`src/rtl/des_subkey_gen.sv`:
```
// Iterative DES key schedule: streams the 16 round subkeys, K1..K16 for
// encryption (left rotations) or K16..K1 for decryption (right rotations).
module des_subkey_gen (
  input  logic        clk,
  input  logic        n_rst,
  input  logic        start,
  input  logic [63:0] key_in,
  input  logic        decrypt,
  input  logic        subkey_ready,
  output logic [47:0] subkey,
  output logic        subkey_valid,
  output logic [3:0]  round_idx,
  output logic        busy,
  output logic        done
);

  typedef enum logic [1:0] {
    IDLE = 2'd0,
    RUN  = 2'd1,
    DONE = 2'd2
  } state_t;

  // FIPS 46-3 bit numbers (1 = MSB) selected by each output position, MSB first.
  localparam logic [6:0] PC1_TAB [56] = '{
    7'd57, 7'd49, 7'd41, 7'd33, 7'd25, 7'd17, 7'd9,
    7'd1,  7'd58, 7'd50, 7'd42, 7'd34, 7'd26, 7'd18,
    7'd10, 7'd2,  7'd59, 7'd51, 7'd43, 7'd35, 7'd27,
    7'd19, 7'd11, 7'd3,  7'd60, 7'd52, 7'd44, 7'd36,
    7'd63, 7'd55, 7'd47, 7'd39, 7'd31, 7'd23, 7'd15,
    7'd7,  7'd62, 7'd54, 7'd46, 7'd38, 7'd30, 7'd22,
    7'd14, 7'd6,  7'd61, 7'd53, 7'd45, 7'd37, 7'd29,
    7'd21, 7'd13, 7'd5,  7'd28, 7'd20, 7'd12, 7'd4
  };

  localparam logic [5:0] PC2_TAB [48] = '{
    6'd14, 6'd17, 6'd11, 6'd24, 6'd1,  6'd5,
    6'd3,  6'd28, 6'd15, 6'd6,  6'd21, 6'd10,
    6'd23, 6'd19, 6'd12, 6'd4,  6'd26, 6'd8,
    6'd16, 6'd7,  6'd27, 6'd20, 6'd13, 6'd2,
    6'd41, 6'd52, 6'd31, 6'd37, 6'd47, 6'd55,
    6'd30, 6'd40, 6'd51, 6'd45, 6'd33, 6'd48,
    6'd44, 6'd49, 6'd39, 6'd56, 6'd34, 6'd53,
    6'd46, 6'd42, 6'd50, 6'd36, 6'd29, 6'd32
  };

  function automatic logic [55:0] pc1(input logic [63:0] k);
    logic [55:0] r;
    r = 56'd0;
    for (int i = 0; i < 56; i++) begin
      r[6'(55 - i)] = k[6'(7'd64 - PC1_TAB[i])];
    end
    return r;
  endfunction

  function automatic logic [47:0] pc2(input logic [55:0] cd);
    logic [47:0] r;
    r = 48'd0;
    for (int i = 0; i < 48; i++) begin
      r[6'(47 - i)] = cd[6'd56 - PC2_TAB[i]];
    end
    return r;
  endfunction

  function automatic logic [27:0] rotl(input logic [27:0] x, input logic two);
    if (two) begin
      return {x[25:0], x[27:26]};
    end else begin
      return {x[26:0], x[27]};
    end
  endfunction

  function automatic logic [27:0] rotr(input logic [27:0] x, input logic two);
    if (two) begin
      return {x[1:0], x[27:2]};
    end else begin
      return {x[0], x[27:1]};
    end
  endfunction

  state_t      state_r, state_n;
  logic [27:0] c_r, c_n, d_r, d_n;
  logic [3:0]  cnt_r, cnt_n;
  logic [3:0]  idx_r, idx_n;
  logic        dec_r, dec_n;
  logic        valid_r, valid_n;
  logic        busy_r, busy_n;
  logic        done_r, done_n;
  logic [55:0] key_pc1_s;
  logic        xfer_s;
  logic        rot_two_s;

  assign key_pc1_s = pc1(key_in);
  assign xfer_s    = valid_r & subkey_ready;
  // Single-bit rotations fall before rounds 2, 9 and 16 in either direction.
  assign rot_two_s = !((cnt_r == 4'd0) || (cnt_r == 4'd7) || (cnt_r == 4'd14));

  // Next-state, datapath and output decode.
  always_comb begin
    state_n = state_r;
    c_n     = c_r;
    d_n     = d_r;
    cnt_n   = cnt_r;
    idx_n   = idx_r;
    dec_n   = dec_r;
    valid_n = valid_r;
    busy_n  = busy_r;
    done_n  = 1'b0;
    case (state_r)
      IDLE: begin
        if (start) begin
          dec_n   = decrypt;
          cnt_n   = 4'd0;
          valid_n = 1'b1;
          busy_n  = 1'b1;
          state_n = RUN;
          if (decrypt) begin
            c_n   = key_pc1_s[55:28];
            d_n   = key_pc1_s[27:0];
            idx_n = 4'd15;
          end else begin
            c_n   = rotl(key_pc1_s[55:28], 1'b0);
            d_n   = rotl(key_pc1_s[27:0], 1'b0);
            idx_n = 4'd0;
          end
        end else begin
          valid_n = 1'b0;
          busy_n  = 1'b0;
        end
      end
      RUN: begin
        if (xfer_s) begin
          if (cnt_r == 4'd15) begin
            valid_n = 1'b0;
            busy_n  = 1'b0;
            done_n  = 1'b1;
            state_n = DONE;
          end else begin
            cnt_n = cnt_r + 4'd1;
            if (dec_r) begin
              c_n   = rotr(c_r, rot_two_s);
              d_n   = rotr(d_r, rot_two_s);
              idx_n = idx_r - 4'd1;
            end else begin
              c_n   = rotl(c_r, rot_two_s);
              d_n   = rotl(d_r, rot_two_s);
              idx_n = idx_r + 4'd1;
            end
          end
        end else begin
          state_n = RUN;
        end
      end
      DONE: begin
        valid_n = 1'b0;
        busy_n  = 1'b0;
        state_n = IDLE;
      end
      default: begin
        valid_n = 1'b0;
        busy_n  = 1'b0;
        state_n = IDLE;
      end
    endcase
  end

  // State, key halves and registered status.
  always_ff @(posedge clk or negedge n_rst) begin
    if (!n_rst) begin
      state_r <= IDLE;
      c_r     <= 28'd0;
      d_r     <= 28'd0;
      cnt_r   <= 4'd0;
      idx_r   <= 4'd0;
      dec_r   <= 1'b0;
      valid_r <= 1'b0;
      busy_r  <= 1'b0;
      done_r  <= 1'b0;
    end else begin
      state_r <= state_n;
      c_r     <= c_n;
      d_r     <= d_n;
      cnt_r   <= cnt_n;
      idx_r   <= idx_n;
      dec_r   <= dec_n;
      valid_r <= valid_n;
      busy_r  <= busy_n;
      done_r  <= done_n;
    end
  end

  assign subkey       = pc2({c_r, d_r});
  assign subkey_valid = valid_r;
  assign round_idx    = idx_r;
  assign busy         = busy_r;
  assign done         = done_r;

endmodule

```
`config.mk`:
```
export PLATFORM = asap7
export DESIGN_NAME = des_subkey_gen
export DESIGN_NICKNAME = d
export VERILOG_FILES = /design/src/rtl/des_subkey_gen.sv
export SDC_FILE = /design/constraint.sdc
export NUM_CORES = 1
export LEC_CHECK = 0
export BUFFER_PORTS_ARGS = -buffer_cell BUFx4_ASAP7_75t_R
export CORE_MARGIN = 0.75
export CORE_UTILIZATION = 30
export CORNER = TC
export CTS_CLUSTER_SIZE = 25
export DETAILED_ROUTE_END_ITERATION = 7
export GPL_TIMING_DRIVEN = 0
export PLACE_DENSITY_LB_ADDON = 0.25
export SETUP_SLACK_MARGIN = 40.0
export SYNTH_ARGS = -nofsm -noshare
export SYNTH_HDL_FRONTEND = slang
export SYNTH_SLANG_ARGS = --single-unit
```
`constraint.sdc`:
```
# times in ps, capacitances in fF
create_clock -name clk -period 760 [get_ports clk]
set_input_delay 228 -clock clk [delete_from_list [all_inputs] [get_ports clk]]
set_output_delay 228 -clock clk [all_outputs]
set_load 0.5 [all_outputs]
```
==> impl_results.md, run 1 <==
- Status: finished clean
- Syn Std Cell Area: 87.57 um^2
- Worst slew pin tran: 180.6 ps
- Part of the Yosys area used for sequential elements: between 20% and 30%
- Post-route DRC: 0
- Final std cells w/o fill: 1029
- # IOs: 124
- P per Cell Area: 10520 mW/mm^2
- P&R area growth vs syn: 19.40%
- Crit share post-route: around three fifths
- Setup Crit Path Kind: flip-flop to output port
- Die width: 18.58 um
- Root Driver: BUFx4
- Switching Share: between 40% and 50%
- Max Slew Vio Count: 0
- Critical Path Source Type: flip-flop
- I/O Buffers: 75
- Routed vias: roughly 8k
- Core Area: 290.3 um^2
- Cell variety after synth: 33
- Crit end category: output port
- Final ANT Viol Nets: 0
- Share of post-route cells with drive strength above 1: ~37%
- Worst rel slew slack: 43.56%
- Starting Density: between 30% and 40%
- Leak Pwr: 0.08042 uW
- Via density: 7.756
- Die area: between 300 and 400 um^2
- RD Place Congestion: ~0.6
- Total Power: 1100 uW
- Flop pwr share: 20.8%
- Setup TNS: 0 ps
- Nets: 968
- Clock power share: 8.0%
- Commonest cells after routing, fill and taps aside: AO21x1, BUFx2, BUFx4
- CTS tree: done
- Hold crit path type: flip-flop to flip-flop
- Arr. time, crit path: 227 ps
- Dpl cells: 1013
- Core Rows: 63
- H-tree levels: 3
- Largest net degree at the start of global routing: 70
- Yosys reg bits: ~70
- Clock buffer depth: 2
- Clk_skew: 4.703 ps
- Critical-path top delay cell: DFFASRHQNx1
- Syn avg cell area: approximately 0.12 um^2
- DRT iter0 DRCs: 251
- Critical path required time: 532 ps
- Final design utilization: 36.02%
- Vias in the first global route: 7029
- Critical Path Fanout Max: 5
- Drt pass-1 iters: 4
- Most common cell after layout, fill and taps aside: AO21x1
- Post-CTS sizing: 0
- CP peak stage delay: 88 ps
- Switching power total: 480.9 uW
- Ant diodes: 0
- R2R setup slack: 425 ps
- Routed wire length: 2702 um
- Hold buffer count at CTS: 0
- CTS Buf Count: 9
- Asr flop ratio synth: 100.0%
- Post-DR wirelength/cell: 2.626 um
- First-pass GRT wire length: 4061 um
- Hold Vio Cnt, Final: 0
- Worst-Skew Late Latency: 66 ps
- Unrepaired setup endpoints after global routing: no
- Final setup viols: 0
- Int Pwr: 618.9 uW
- CP Cell Sequence: INVx1, BUFx2, BUFx4
- Total grt overflow: 0
- Clk pin slew, worst setup/hold paths: 24 ps
- Die height: 18.58 um
- Final min period: 455.2 ps
- Comb power frac: 71.1%
- Top FF cell, synth: DFFASRHQNx1
- Synthesized instance count: 729
- Cell area after placement: about 100 um^2
- Clock sinks: roughly 70
- All-layer global routing usage: 9.542%
- Worst vdd ir: around 0.0024 V
- YS warnings: 1
- Total of max-cap violations: 0
- Final HPWL DP: approximately 2000 um
- Non-Filler Cell Area, Final: 104.6 um^2
- Setup Fix Bufs, Post-CTS: 0
- Peak Freq: approximately 2200 MHz
final timing paths:
path,from,end,cells after the start
worst max register to register,cnt_r[0],d_r[4],9
min in group asynchronous,n_rst,round_idx[0],1
worst min-delay path,d_r[3],d_r[3],1
max in group asynchronous,n_rst,d_r[7],1
worst max-delay path,d_r[27],subkey[1],3
worst min register to register,d_r[3],d_r[3],1
state kept, by name, indices dropped and copies added (netlist names):
signal / flops
busy: 1
c_r: 28
cnt_r: 4
d_r: 28
dec_r: 1
done: 1
round_idx: 4
state_r: 2
synthesized netlist by cell type (18+ instances only):
master / instances / area, um^2
AO21x1: 131 / 11.46
BUFx2: 103 / 7.509
DFFASRHQNx1: 69 / 26.16
INVx1: 66 / 2.887
OA21x2: 40 / 4.082
OR3x1: 40 / 3.499
OA211x2: 38 / 4.432
AND2x2: 37 / 3.237
AO221x1: 34 / 4.957
AND3x1: 28 / 2.449
AOI21x1: 23 / 2.683
AOI22x1: 22 / 3.208
NAND2x1: 18 / 1.575
metrics by stage:
step | hold slack, ps | worst slack (ps)
5_1_grt | 67.48 | 295.6
4_1_cts | 65.15 | 302.9
6_report | 65.77 | 304.8
3_5_place_dp | 65.71 | 296.7
3_3_place_gp | 65.30 | 296.7
2_1_floorplan | 60.98 | 345.0
power by group through the flow:
stage          Clock (uW)  Sequential, uW  Combinational [uW]
6_report             88.5             229                 782
3_3_place_gp            0             232                 774
5_1_grt              92.6             233                 816
3_5_place_dp            0             232                 774
4_1_cts              89.5             228                 778
2_1_floorplan           0             220                 626
critical path: cells and delay by family, from the launching register on:
kind     cells  cell delay (ps)
buf+inv      3               73
flops        1               88
final cells by class:
type                            count  area, um^2
Fill cell                        1519       185.7
Sequential cell                    69       26.16
Tap cell                          126       3.674
Tie cell                           85       3.718
Clock inverter                      1      0.1021
Buffer                            121       9.462
Multi-Input combinational cell    471       48.97
Timing Repair Buffer               75       7.655
Clock buffer                       15       1.925
Inverter                           66       2.887
layer usage:
metal | routed length (um) | GRT usage [%] | vias to the layer above
M6 | 0 | 0 | 0
M5 | 67 | 1.800 | 0
M4 | 281 | 2.465 | 103
M2 | 1086 | 23.61 | 4444
M3 | 1266 | 18.64 | 606
M7 | 0 | 0 | -
M1 | - | - | 2828
cells by family after synthesis:
group,after synthesis,synth area share (%)
simple gates,148,15.45
xor+xnor,2,0.3663
compound gates,320,39.88
fa+ha+maj,1,0.2331
buf+inv,187,14.10
flops,69,29.87
other cells,2,0.09990
(Power assumes the default switching activity.)
==> run 2: changes to the inputs <==
==> constraint.sdc (replaced) <==
# times in ps, capacitances in fF
create_clock -name clk -period 370 [get_ports clk]
set_input_delay 111 -clock clk [delete_from_list [all_inputs] [get_ports clk]]
set_output_delay 111 -clock clk [all_outputs]
set_load 0.5 [all_outputs]
==> impl_results.md, run 2 (same netlist as run 1, synthesis figures left out) <==
- Status: finished clean
- Setup TNS: 0 ps (unchanged)
- All-layer global routing usage: 9.590% (+0.049 points)
- Hold_sp: d_r[3]
- WP depth: 8 (+5)
- Int Pwr: 1313 uW (+110%)
- Worst reg2reg path depth: 8 (-1)
- DRT iter0 DRCs: 265 (+5.6%)
- Filler cell count: 1527 (+0.53%)
- Setup Crit Path Kind: flip-flop to flip-flop
- Clk pin slew, worst setup/hold paths: 24 ps (about the same)
- Final min period: 324.0 ps
- Dpl cells: 1013 (unchanged)
- Worst vdd ir: 0.004916 V (+110%)
- Core Area: 290.3 um^2 (unchanged)
- Max Slew Vio Count: 0 (unchanged)
- Worst slew pin tran: 187.5 ps (+6.914 ps)
- Largest net degree at the start of global routing: 70 (unchanged)
- Clock buffer depth: 2 (unchanged)
- Via density: 7.649 (-1.4%)
- Final HPWL DP: 1959 um (unchanged)
- Critical path required time: 417 ps (-115 ps)
- Die area: 345.4 um^2 (unchanged)
- WHS Endpoint: d_r[3]
- Switching Share: 43.36% (-0.37 points)
- Clock power share: 7.8% (-0.2 points)
- Total of max-cap violations: 0 (unchanged)
- CP peak stage delay: 61 ps (-27 ps)
- Worst rel slew slack: 41.39% (-2.2 points)
- Hold crit path type: flip-flop to flip-flop
- Post-DR wirelength/cell: 2.620 um (-0.22%)
- Drt pass-1 iters: 4 (unchanged)
- Reg2reg start: cnt_r[2]
- Commonest cells after routing, fill and taps aside: AO21x1, BUFx2, BUFx4
- Die height: 18.58 um (unchanged)
- Crit share post-route: 87.57%
- Flop pwr share: 19.4% (-1.4 points)
- Most common cell after layout, fill and taps aside: AO21x1
- R2R setup slack: 46 ps (-379 ps)
- Total grt overflow: 0 (unchanged)
- CTS Buf Count: 9 (unchanged)
- Critical Path Fanout Max: 10 (+5)
- Ant diodes: 0 (unchanged)
- Routed vias: 8031 (+0.63%)
- Starting Density: 30.17% (unchanged)
- Hold Vio Cnt, Final: 0 (unchanged)
- H-tree levels: 3 (unchanged)
- Clock sinks: 69 (unchanged)
- Nets: 989 (+2.2%)
- Unrepaired setup endpoints after global routing: yes
- Largest regs: c_r: 28 flops, d_r: 28 flops
- CP Cell Sequence: BUFx4f, AND3x1, OA21x2, BUFx2, OR3x1, OA211x2, OR4x1, OAI21x1
- Final ANT Viol Nets: 0 (unchanged)
- Arr. time, crit path: 372 ps (+144 ps)
- Leak Pwr: 0.08327 uW (+3.5%)
- Critical-path top delay cell: DFFASRHQNx1
- Worst-Skew Late Latency: 66 ps (about the same)
- Clk_skew: 4.866 ps (+0.1635 ps)
- P&R area growth vs syn: 21.71%
- Final setup viols: 0 (unchanged)
- P per Cell Area: 21750 mW/mm^2 (+110%)
- CP delay by family, top: simple AND/OR/NAND/NOR gates
- First-pass GRT wire length: 4078 um (+0.42%)
- Die width: 18.58 um (unchanged)
- CTS tree: done
- Switching power total: 1005 uW (+110%)
- I/O Buffers: 75 (unchanged)
- R2R Path End: d_r[26]
- Vias in the first global route: 7055 (+0.37%)
- Crit end category: flip-flop
- Peak Freq: between 3000 and 4000 MHz
- Hold depth: 1 (unchanged)
- Post-route DRC: 0 (unchanged)
- Root Driver: BUFx4
- Final std cells w/o fill: 1050 (+2.0%)
- Comb power frac: 72.8% (+1.7 points)
- # IOs: 124 (unchanged)
- Critical Path Source Type: flip-flop
- Share of post-route cells with drive strength above 1: 38.85% (+1.4 points)
- Core Rows: 63 (unchanged)
- RD Place Congestion: 0.6021 (unchanged)
- Worst Path Buf+Inv: 2 (-1)
- Routed wire length: 2751 um (+1.8%)
==> run 2: cell count changes in the layout (fill, tap and decap cells not counted) <==
cell | before | now
NOR2x1 | 5 | 6
BUFx2 | 104 | 100
BUFx6f | 4 | 6
BUFx3 | 9 | 31
INVx2 | 0 | 1
INVx1 | 66 | 65
==> run 2: power by group through the flow <==
stage	registers (uW)	logic [uW]	clock network, uW
6_report	449	1690	182
2_1_floorplan	451	1280	0
5_1_grt	456	1760	190
3_3_place_gp	476	1590	0
3_5_place_dp	476	1590	0
4_1_cts	463	1610	184
==> run 2: layout make-up <==
type / instances / area, um^2 / share of cell area [%]
multi-input cells: 472 / 49.06 / 46.03
flip-flops and latches: 69 / 26.16 / 24.54
plain buffers: 121 / 9.608 / 9.015
repair buffers: 95 / 9.433 / 8.851
tie cells: 85 / 3.718 / 3.488
well taps: 126 / 3.674 / 3.447
inverters: 66 / 2.901 / 2.722
clock buffers: 15 / 1.925 / 1.806
clock inverters: 1 / 0.1021 / 0.09576
==> run 2: layer usage <==
metal | share of wire, % | up-vias | GRT usage [%] | routed length (um)
M7 | 0 | - | 0 | 0
M1 | - | 2871 | - | -
M6 | 0 | 0 | 0 | 0
M5 | 2.1 | 0 | 1.800 | 57
M4 | 11 | 94 | 2.465 | 290
M3 | 47 | 597 | 18.76 | 1299
M2 | 40 | 4469 | 23.71 | 1103
==> run 2: how the worst max path moves through the flow <==
stage | from | to | slack, ps
2_1_floorplan | cnt_r[2] | d_r[21] | 63
3_5_place_dp | start | d_r[14] | 24
5_1_grt | cnt_r[2] | d_r[18] | 40
3_3_place_gp | start | d_r[25] | 24
4_1_cts | d_r[12] | subkey[11] | 40
6_report | cnt_r[2] | d_r[26] | 46
==> run 2: timing repair <==
item,4_1_cts,5_1_grt
setup buffers,5,14
gates cloned,0,2
endpoints found under the hold margin,0,0
pin swaps,0,1
endpoints found under the setup margin,12,40
resized for setup,1,9
hold buffers,0,0
==> run 2: metrics by stage <==
| stage | hold WS, ps | instance area, um^2 | power [uW] | setup WS, ps | utilization (%) |
|---|---|---|---|---|---|
| 6_report | 65.38 | 106.6 | 2319 | 45.98 | 36.72 |
| 5_1_grt | 67.48 | 106.6 | 2402 | 39.63 | 36.72 |
| 4_1_cts | 65.15 | 105.0 | 2262 | 40.36 | 36.18 |
| 3_5_place_dp | 65.71 | 102.5 | 2066 | 23.67 | 35.32 |
| 3_3_place_gp | 65.30 | 102.5 | 2066 | 23.70 | 35.32 |
| 2_1_floorplan | 60.98 | 91.20 | 1736 | 63.17 | - |
